--- src/rtl/mem_port_arbiter.sv ---
`default_nettype none
// ============================================================================
// Module   : mem_port_arbiter
// Brief    : Round-robin owner of the single memory port; moves one line-sized
//            burst per grant for the I-miss path or the D-cache path.
// Revision : 1.0 - initial release
// ============================================================================
module mem_port_arbiter #(
  parameter int ADDR_W = 32,
  parameter int DATA_W = 32,
  parameter int BURST  = 4,
  parameter int BW     = (BURST > 1) ? $clog2(BURST) : 1
) (
  input  logic              clk,
  input  logic              rst,
  // instruction-side miss path
  input  logic              i_req,
  input  logic [ADDR_W-1:0] i_addr,
  output logic              i_rvalid,
  output logic [DATA_W-1:0] i_rdata,
  output logic              i_done,
  output logic              i_wait,
  // data-side cache management path
  input  logic              d_req,
  input  logic              d_we,
  input  logic [ADDR_W-1:0] d_addr,
  input  logic [DATA_W-1:0] d_wdata,
  output logic [BW-1:0]     d_beat,
  output logic              d_rvalid,
  output logic [DATA_W-1:0] d_rdata,
  output logic              d_done,
  output logic              d_wait,
  // memory port
  output logic              mem_req,
  output logic              mem_we,
  output logic [ADDR_W-1:0] mem_addr,
  output logic [DATA_W-1:0] mem_wdata,
  input  logic              mem_ack,
  input  logic [DATA_W-1:0] mem_rdata
);

  localparam int                c_BYTES     = DATA_W / 8;
  localparam int                c_LINE_BITS = $clog2(BURST * c_BYTES);
  localparam logic [ADDR_W-1:0] c_LINE_MASK = ~((ADDR_W'(1) << c_LINE_BITS) - ADDR_W'(1));
  localparam logic [BW-1:0]     c_LAST_BEAT = BW'(BURST - 1);

  localparam logic [1:0] c_IDLE  = 2'd0;
  localparam logic [1:0] c_BUS_I = 2'd1;
  localparam logic [1:0] c_BUS_D = 2'd2;
  localparam logic [1:0] c_RESP  = 2'd3;

  logic [1:0]        r_state;
  logic [BW-1:0]     r_beat;
  logic [ADDR_W-1:0] r_base;
  logic              r_last_d;   // 1: D held the previous grant
  logic              r_gnt_d;    // side owning the current/just-finished burst

  logic              w_bus_i;
  logic              w_bus_d;
  logic              w_bus;
  logic              w_pick_d;
  logic              w_pick_i;
  logic              w_d_read;
  logic [ADDR_W-1:0] w_beat_off;

  // On a tie the side that did not own the last grant wins.
  assign w_pick_d = d_req & (~i_req | ~r_last_d);
  assign w_pick_i = i_req & ~w_pick_d;

  assign w_bus_i  = (r_state == c_BUS_I);
  assign w_bus_d  = (r_state == c_BUS_D);
  assign w_bus    = w_bus_i | w_bus_d;
  assign w_d_read = w_bus_d & ~d_we;

  assign w_beat_off = ADDR_W'(r_beat) * ADDR_W'(c_BYTES);

  always_ff @(posedge clk) begin
    if (rst) begin
      r_state  <= c_IDLE;
      r_beat   <= '0;
      r_base   <= '0;
      r_last_d <= 1'b0;
      r_gnt_d  <= 1'b0;
    end else begin
      case (r_state)
        c_IDLE: begin
          if (w_pick_d) begin
            r_state  <= c_BUS_D;
            r_base   <= d_addr & c_LINE_MASK;
            r_beat   <= '0;
            r_last_d <= 1'b1;
            r_gnt_d  <= 1'b1;
          end else if (w_pick_i) begin
            r_state  <= c_BUS_I;
            r_base   <= i_addr & c_LINE_MASK;
            r_beat   <= '0;
            r_last_d <= 1'b0;
            r_gnt_d  <= 1'b0;
          end
        end
        c_BUS_I, c_BUS_D: begin
          if (mem_ack) begin
            if (r_beat == c_LAST_BEAT) begin
              r_state <= c_RESP;
            end else begin
              r_beat <= r_beat + 1'b1;
            end
          end
        end
        c_RESP: begin
          r_state <= c_IDLE;
        end
        default: begin
          r_state <= c_IDLE;
        end
      endcase
    end
  end

  assign mem_req   = w_bus;
  assign mem_we    = w_bus_d & d_we;
  assign mem_addr  = w_bus ? (r_base + w_beat_off) : '0;
  assign mem_wdata = (w_bus_d & d_we) ? d_wdata : '0;

  // Read beats flow straight through from the memory port.
  assign i_rvalid = w_bus_i & mem_ack;
  assign i_rdata  = i_rvalid ? mem_rdata : '0;
  assign d_rvalid = w_d_read & mem_ack;
  assign d_rdata  = d_rvalid ? mem_rdata : '0;

  assign d_beat = w_bus_d ? r_beat : '0;

  assign i_done = (r_state == c_RESP) & ~r_gnt_d;
  assign d_done = (r_state == c_RESP) &  r_gnt_d;

  assign i_wait = i_req & ~i_done;
  assign d_wait = d_req & ~d_done;

endmodule
`default_nettype wire
--- config.mk ---
export PLATFORM = ihp-sg13g2
export DESIGN_NAME = mem_port_arbiter
export DESIGN_NICKNAME = d
export VERILOG_FILES = /design/src/rtl/mem_port_arbiter.sv
export SDC_FILE = /design/constraint.sdc
export NUM_CORES = 1
export LEC_CHECK = 0
export BUFFER_PORTS_ARGS = -buffer_cell sg13g2_buf_2
export CORE_ASPECT_RATIO = 0.9
export CORE_MARGIN = 20
export CORE_UTILIZATION = 30
export DETAILED_ROUTE_END_ITERATION = 8
export SYNTH_ARGS = -nofsm -noshare
export SYNTH_HDL_FRONTEND = slang
export SYNTH_SLANG_ARGS = --single-unit
--- constraint.sdc ---
create_clock -name clk -period 1.3 [get_ports clk]
set_clock_uncertainty 0.15 [all_clocks]
set_input_delay 0.195 -clock clk [delete_from_list [all_inputs] [get_ports clk]]
set_output_delay 0.195 -clock clk [all_outputs]
set_load 0.02 [all_outputs]
--- ihp-sg13g2_excerpts/config.mk ---
# From ihp-sg13g2/config.mk (excerpt)
# A value set with ?= is a default, which the design's own settings replace.
export DONT_USE_CELLS += \
sg13g2_lgcp_1 \
sg13g2_sighold \
sg13g2_slgcp_1 \
sg13g2_dfrbp_2
export IO_PLACER_V ?= Metal2
export IO_PLACER_H ?= Metal3
export CORE_MARGIN ?= 17.5
export PLACE_DENSITY ?= 0.65
export MIN_ROUTING_LAYER    ?= Metal2
export MAX_ROUTING_LAYER    ?= Metal5
--- ihp-sg13g2_excerpts/tech.lef ---
# From ihp-sg13g2/lef/sg13g2_tech.lef (excerpt)
LAYER Metal2
  TYPE ROUTING ;
  DIRECTION VERTICAL ;
  PITCH 0.48 ;
  WIDTH 0.20 ;
END Metal2
LAYER Metal3
  TYPE ROUTING ;
  DIRECTION HORIZONTAL ;
  PITCH 0.42 ;
  WIDTH 0.20 ;
END Metal3
LAYER Metal4
  TYPE ROUTING ;
  DIRECTION VERTICAL ;
  PITCH 0.48 ;
  WIDTH 0.20 ;
END Metal4
LAYER Metal5
  TYPE ROUTING ;
  DIRECTION HORIZONTAL ;
  PITCH 0.42 ;
  WIDTH 0.20 ;
END Metal5
# From ihp-sg13g2/lef/sg13g2_stdcell.lef (excerpt)
SITE CoreSite
  CLASS CORE ;
  SIZE 0.48 BY 3.78 ;
END CoreSite
--- ihp-sg13g2_excerpts/setRC.tcl ---
# From ihp-sg13g2/setRC.tcl (excerpt)
# kohm/um and pF/um, for estimates until the routed wires are extracted.
set_layer_rc -layer Metal2 -resistance 2.53519E-03 -capacitance 1.69121E-04
set_layer_rc -layer Metal3 -resistance 1.54329E-03 -capacitance 1.82832E-04
set_layer_rc -layer Metal4 -resistance 6.31424E-04 -capacitance 1.66454E-04
set_layer_rc -layer Metal5 -resistance 6.84051E-04 -capacitance 8.57431E-05
set_wire_rc -signal -resistance 2.07259E-03 -capacitance 1.73072E-04
set_wire_rc -clock -resistance 2.48603E-03 -capacitance 1.44812E-04
--- ihp-sg13g2_excerpts/cells.lib ---
/* Excerpt of the cell library that the flow read, with its values unchanged. It holds, for a
   selection of cell families, the type with the most total area after synthesis. Some cells of the
   worst setup path after layout are included. Delay tables are given for some arcs of that path,
   cut to the rows and columns near its slews and loads. Further tables are examples, with their
   first few index points only. Everything else is left out. */
/* ihp-sg13g2/lib/sg13g2_stdcell_typ_1p20V_25C.lib */
library (sg13g2_stdcell_typ_1p20V_25C) {
  delay_model : table_lookup;
  capacitive_load_unit (1,pf);
  leakage_power_unit : "1pW";
  time_unit : "1ns";
  voltage_unit : "1V";
  input_threshold_pct_fall : 50;
  input_threshold_pct_rise : 50;
  nom_temperature : 25;
  nom_voltage : 1.2;
  output_threshold_pct_fall : 50;
  output_threshold_pct_rise : 50;
  slew_lower_threshold_pct_fall : 20;
  slew_lower_threshold_pct_rise : 20;
  slew_upper_threshold_pct_fall : 80;
  slew_upper_threshold_pct_rise : 80;
  operating_conditions (sg13g2_stdcell_typ_1p20V_25C) {
    process : 1;
    temperature : 25;
    voltage : 1.2;
  }
  lu_table_template (TIMING_DELAY_7x7ds1) {
    variable_1 : input_net_transition;
    variable_2 : total_output_net_capacitance;
  }
  power_lut_template (passive_POWER_7x1ds1) {
    variable_1 : input_transition_time;
  }
  cell (sg13g2_a221oi_1) {
    area : 14.5152;
    cell_leakage_power : 157.856;
    pin (Y) {
      direction : "output";
      function : "!((A1*A2)+(B1*B2)+C1)";
    }
    pin (A1) {
      direction : "input";
      capacitance : 0.00296655;
    }
    pin (A2) {
      direction : "input";
      capacitance : 0.00300247;
    }
    pin (B1) {
      direction : "input";
      capacitance : 0.00292453;
    }
    pin (B2) {
      direction : "input";
      capacitance : 0.00302059;
    }
    pin (C1) {
      direction : "input";
      capacitance : 0.0028559;
    }
  }
  cell (sg13g2_and2_1) {
    area : 9.072;
    cell_leakage_power : 137.61;
    pin (X) {
      direction : "output";
      function : "(A*B)";
      timing () {
        related_pin : "A";
        timing_sense : positive_unate;
        timing_type : combinational;
        cell_rise (TIMING_DELAY_7x7ds1) {
          index_1 ("0.0186, 0.0966");
          index_2 ("0.001, 0.0234");
          values ( \
            "0.0662975, 0.135082", \
            "0.0984872, 0.168245" \
          );
        }
      }
    }
    pin (A) {
      direction : "input";
      capacitance : 0.00254256;
    }
    pin (B) {
      direction : "input";
      capacitance : 0.00253612;
    }
  }
  cell (sg13g2_buf_8) {
    area : 23.5872;
    pin (X) {
      direction : "output";
      function : "A";
      timing () {
        related_pin : "A";
        timing_sense : positive_unate;
        timing_type : combinational;
        cell_rise (TIMING_DELAY_7x7ds1) {
          index_1 ("0.0186, 0.0966, 0.174, 0.3294");
          index_2 ("0.001, 0.1872");
          values ( \
            "0.0558704, 0.128711", \
            "0.0936785, 0.167695", \
            "0.118276, 0.194256", \
            "0.153844, 0.234287" \
          );
        }
      }
    }
    pin (A) {
      direction : "input";
      capacitance : 0.00856578;
    }
  }
  cell (sg13g2_dfrbpq_1) {
    area : 48.9888;
    cell_leakage_power : 510.516;
    pin (Q) {
      direction : "output";
      function : "IQ";
    }
    pin (CLK) {
      direction : "input";
      capacitance : 0.00276968;
      internal_power () {
        rise_power (passive_POWER_7x1ds1) {
          index_1 ("0.0186, 0.0966");
          values ( \
            "0.0110468, 0.0106605" \
          );
        }
      }
    }
    pin (D) {
      direction : "input";
      capacitance : 0.00141962;
    }
    pin (RESET_B) {
      direction : "input";
      capacitance : 0.00508666;
    }
    ff (IQ,IQN) {
      clear : "RESET_B'";
      clocked_on : "CLK";
      next_state : "D";
    }
  }
  cell (sg13g2_dfrbpq_2) {
    area : 50.8032;
    pin (Q) {
      direction : "output";
      function : "IQ";
      timing () {
        related_pin : "CLK";
        timing_sense : non_unate;
        timing_type : rising_edge;
        cell_fall (TIMING_DELAY_7x7ds1) {
          index_1 ("0.0186, 0.0966, 0.174");
          index_2 ("0.001, 0.0468");
          values ( \
            "0.166796, 0.229169", \
            "0.204373, 0.266674", \
            "0.229688, 0.291984" \
          );
        }
      }
    }
    pin (CLK) {
      direction : "input";
      capacitance : 0.00277906;
    }
    pin (D) {
      direction : "input";
      capacitance : 0.00142328;
    }
    pin (RESET_B) {
      direction : "input";
      capacitance : 0.00513072;
    }
    ff (IQ,IQN) {
      clear : "RESET_B'";
      clocked_on : "CLK";
      next_state : "D";
    }
  }
  cell (sg13g2_nor4_2) {
    area : 21.7728;
    pin (Y) {
      direction : "output";
      function : "!(A+B+C+D)";
      timing () {
        related_pin : "A";
        timing_sense : negative_unate;
        timing_type : combinational;
        cell_rise (TIMING_DELAY_7x7ds1) {
          index_1 ("0.0186, 0.0966");
          index_2 ("0.001, 0.0468");
          values ( \
            "0.111204, 0.386114", \
            "0.13666, 0.41212" \
          );
        }
      }
    }
    pin (A) {
      direction : "input";
      capacitance : 0.00575888;
    }
    pin (B) {
      direction : "input";
      capacitance : 0.00571716;
    }
    pin (C) {
      direction : "input";
      capacitance : 0.00567206;
    }
    pin (D) {
      direction : "input";
      capacitance : 0.00553397;
    }
  }
  cell (sg13g2_o21ai_1) {
    area : 9.072;
    cell_leakage_power : 126.64;
    pin (Y) {
      direction : "output";
      function : "!((A1+A2)*B1)";
    }
    pin (A1) {
      direction : "input";
      capacitance : 0.00337155;
    }
    pin (A2) {
      direction : "input";
      capacitance : 0.0033406;
    }
    pin (B1) {
      direction : "input";
      capacitance : 0.00320963;
    }
  }
}
Use of the excerpt's cells after synthesis
{"cell_type": "dfrbpq_1", "n": 33, "area_um2": 1616.6}
{"cell_type": "and2_1", "n": 159, "area_um2": 1442.4}
{"cell_type": "a221oi_1", "n": 58, "area_um2": 841.9}
{"cell_type": "o21ai_1", "n": 31, "area_um2": 281.2}
{"cell_type": "buf_8", "n": 4, "area_um2": 94.3}
{"cell_type": "nor4_2", "n": 1, "area_um2": 21.8}
{"cell_type": "types not in the excerpt (21)", "n": 111, "area_um2": 881.8}
{"cell_type": "all cells", "n": 397, "area_um2": 5180.1}

Slew, load and delay along the final worst setup path
Extracted parasitics: loads include the wires, and delays are computed at the effective capacitance, not at the whole load.
{"block": "layout_path_start", "kind": "register to output", "launch_clock_arrival_ns": 0.2265}
{"cell_type": "dfrbpq_2", "arc": "CLK to Q", "edges": "rise to fall", "wire_delay_in_ns": 0.0000, "input_slew_ns": 0.0420, "load_pF": 0.0365, "arc_delay_ns": 0.2262, "t_out_ns": 0.4526}
{"cell_type": "nor4_2", "arc": "A to Y", "edges": "fall to rise", "wire_delay_in_ns": 0.0005, "input_slew_ns": 0.0684, "load_pF": 0.0144, "arc_delay_ns": 0.2080, "t_out_ns": 0.6611}
{"cell_type": "buf_8", "arc": "A to X", "edges": "rise to rise", "wire_delay_in_ns": 0.0002, "input_slew_ns": 0.1750, "load_pF": 0.1080, "arc_delay_ns": 0.1602, "t_out_ns": 0.8216}
{"cell_type": "buf_16", "arc": "A to X", "edges": "rise to rise", "wire_delay_in_ns": 0.0040, "input_slew_ns": 0.0701, "load_pF": 0.0342, "arc_delay_ns": 0.0873, "t_out_ns": 0.9128}
{"cell_type": "and2_1", "arc": "A to X", "edges": "rise to rise", "wire_delay_in_ns": 0.0012, "input_slew_ns": 0.0246, "load_pF": 0.0201, "arc_delay_ns": 0.1273, "t_out_ns": 1.0413}
{"cell_type": "buf_8", "arc": "A to X", "edges": "rise to rise", "wire_delay_in_ns": 0.0006, "input_slew_ns": 0.0916, "load_pF": 0.0278, "arc_delay_ns": 0.1017, "t_out_ns": 1.1436}
{"block": "layout_path_end", "arrival_ns": 1.1442, "required_ns": 0.9550, "path_slack_ns": -0.1892}

==> impl_metrics.tcl <==
set metrics [dict create \
    clock_latency_ps 230 \
    setup_viol 129 \
    crit_fanout 7 \
    total_power_mw 3.535 \
    dpl-instance-area_um2 7996 \
    worstSetupPathType "flip-flop to output pin" \
    pre_cts_slack_ps -62.69 \
    cts_sinks 33 \
    path_cells "nor4_2 > buf_8 > buf_16 > and2_1 > buf_8" \
    syn_area_per_cell_um2 13.05 \
    cp_common_cell "buf_8" \
    grt_usage_pct 10.54 \
    instances_no_fill 774 \
    die_area_um2 29390 \
    clkPwrFrac_pct 15.1 \
    fp-row-count 32 \
    final_nets 903 \
    synth_comb_area_leader "simple AND/OR/NAND/NOR gates" \
    holdPathStages 3 \
    synthMuxAreaShare_pct 0 \
    cp_slowest_cell "dfrbpq_2" \
    synthXorXnorAreaFrac_pct 0.2802 \
    dr_wl_metal4_um 839 \
    routed_wirelength_um 25190 \
    numCtsBuffers 9 \
    cp-startpoint "r_state[0]$_SDFFE_PP0P_" \
    switching_power_mw 0.9325 \
    grt_pass1_wl_um 33640 \
    synthCells 397 \
    leakage_nw 524.1 \
    grt.overflow.total 0 \
    pwr_density_cell_nw_per_um2 334.0 \
    synth.cell_area_um2 5180 \
    outcome "finished with violations" \
    use_metal4_pct 0.4394 \
    reg2reg_depth 6 \
    grt_antenna_before_repair 0 \
    synth_cell_types 27 \
    multi_input_area_um2 2932 \
    cell_internal_pwr_mw 2.602 \
    initial_core_util_pct 30.98 \
    final_cell_mix "183 x buf_2, 129 x and2_1, 118 x buf_8" \
    avgViaCountPerCell 5.384 \
    yosysSeqAreaShare_pct 31.21 \
    synthTopCellsByArea "dfrbpq_1 31%, and2_1 28%, a221oi_1 16%" \
    root_buffer "buf_4" \
    slew_headroom_pct 92.16 \
    wl_metal2_um 11420 \
    drc 0 \
    num_antenna_cells 0 \
    period_needed_ps 1489 \
    register_area_um2 1620 \
    postLayoutCellArea_um2 10580 \
    r2r-start "r_state[1]$_SDFFE_PP0P_" \
    dp.cells 719 \
    required_ps 950 \
    ys.flop_type "dfrbpq_1" \
    final_common_cell "buf_2" \
    synth.largest_area_cell "dfrbpq_1" \
    metal2_usage_pct 23.63 \
    combPwrFrac_pct 40.3 \
    slew_violations 0 \
    gp_congestion 0.6237 \
    dieHeight_um 164.7 \
    grt_max_degree 9 \
    hold_start "i_addr[27]" \
    swShare_pct 26.38 \
    finalHoldViolCount 0 \
    drv_fanout 0 \
    synth_compound_area_share_pct 22.21 \
    rsz0062_at_grt "true" \
    die_w_um 178.5 \
    setup_slack_ps -189.2 \
    clockBufferDepth 2 \
    cts_htree_levels 3 \
    seq_power_share_pct 44.6 \
    place_hpwl_um 18060 \
    violations "negative setup slack" \
    cts_tree "done" \
    critPathLaunchType "flip-flop" \
    grt_pass1_vias 4178 \
    wl_per_cell_um 32.55 \
    ys_ff_latch 33 \
    nFillCells 831 \
    wl_metal3_um 12930 \
    period_share_pct 114.6 \
    end_kind "output pin" \
    tightest_slew_ps 196.6 \
    metal3_usage_pct 18.65 \
    clk_pin_slew_worst_paths_ps 40 \
    hold_end "r_base[27]$_SDFFE_PP0P_" \
    drtPass1Iterations 4 \
    cp.arrival_ps 1140 \
    hold_class "input port to flip-flop" \
    ys_warn_count 1 \
    max_stage_delay_ps 230 \
    drv_cap 0 \
    gr-max-usage-layer "Metal2" \
    synth-simple-area-share_pct 32.78 \
    r2r_end "r_base[20]$_SDFFE_PP0P_" \
    ant_nets 0 \
    layout-drive-gt1-share_pct 46.38 \
    core_um2 16720 \
    port_buffers 261 \
    tapCellCount 0 \
    syn2layout_area_growth_pct 104.3 \
    vias 4167 \
    fin_tns_setup_ps -15380 \
    synth_top_area_share_pct 31.21 \
    ir_drop_mv 10.41 \
    drt_iter0_drc 286 \
    boundaryPins 272 \
    fmax_mhz 671.5 \
    r2r_slack_ps 20 \
]
[synthesized netlist by cell type, types with 2 or more instances]
library cell and instances:
nand2_1 2, o21ai_1 31, nand2b_1 3, buf_1 27
nor2b_1 4, nand4_1 3, inv_1 36, buf_2 15
a21oi_1 3, dfrbpq_1 33, nor2_1 4, a221oi_1 58
and2_1 159, buf_8 4, nor3_1 3
[worst max path at each step]
stage | depth (start not counted) | endpoint | slack, ps
2_1_floorplan | 5 | d_rdata[22] | 20
3_3_place_gp | 5 | r_base[15]$_SDFFE_PP0P_ | -40
3_5_place_dp | 5 | r_base[8]$_SDFFE_PP0P_ | -60
4_1_cts | 5 | mem_wdata[6] | -150
5_1_grt | 5 | d_rdata[17] | -240
6_report | 5 | d_rdata[17] | -190
[sequential cells by signal, summed over array words and instances (netlist names)]
signal,flops
r_beat,2
r_state,2
r_base,28
r_gnt_d,1
[cells by family (layout without fill, tap and decap cells)]
| kind of cell | Yosys count | in the layout |
|---|---|---|
| simple gates | 185 | 185 |
| xor+xnor | 1 | 1 |
| buf+inv | 84 | 428 |
| compound gates | 92 | 92 |
| flops | 33 | 33 |
| other cells | 2 | 35 |
[worst max-delay path: cells and delay by family, from the launching register on]
kind                   cells  cell delay, ps
buffers and inverters      3             350
AND/OR/NAND/NOR            2             340
flip-flops                 1             230
[per-layer routing]
metal	part of all wire [%]	up-vias
Metal1	-	2085
Metal2	45	1932
Metal3	51	146
Metal4	3.3	4
Metal5	0.028	-
[metrics by stage]
| stage | util, % | hold WS [ps] |
|---|---|---|
| 3_3_place_gp | 47.82 | 142.8 |
| 5_1_grt | 63.29 | 3.706 |
| 4_1_cts | 60.36 | 0.04366 |
| 3_5_place_dp | 47.82 | 144.6 |
| 6_report | 63.29 | 10.86 |
| 2_1_floorplan | - | 127.0 |
[what timing repair did]
| item | in CTS | in global routing |
|---|---|---|
| gates resized for setup | 138 | 55 |
| setup buffers | 13 | 14 |
| hold buffers | 14 | 3 |
| pin swaps | 81 | 11 |
| hold endpoints to repair | 15 | 3 |
| setup endpoints to repair | 163 | 157 |
[power by group through the flow]
stage / sequential, mW / clock [mW] / combinational [mW]
after detailed placement: 1.59 / 0 / 0.962
after global routing: 1.59 / 0.597 / 1.52
final: 1.58 / 0.535 / 1.42
after global placement: 1.59 / 0 / 0.950
after floorplan: 1.57 / 0 / 0.544
after CTS: 1.58 / 0.552 / 1.25
[area by class of cell]
class | instances | area share (%)
Clock inverter | 7 | 0.3600
Timing Repair Buffer | 375 | 50.95
Multi-Input combinational cell | 278 | 27.70
Inverter | 37 | 2.040
Clock buffer | 9 | 1.234
Tie cell | 35 | 2.400
Sequential cell | 33 | 15.31
(Power assumes the default switching activity.)
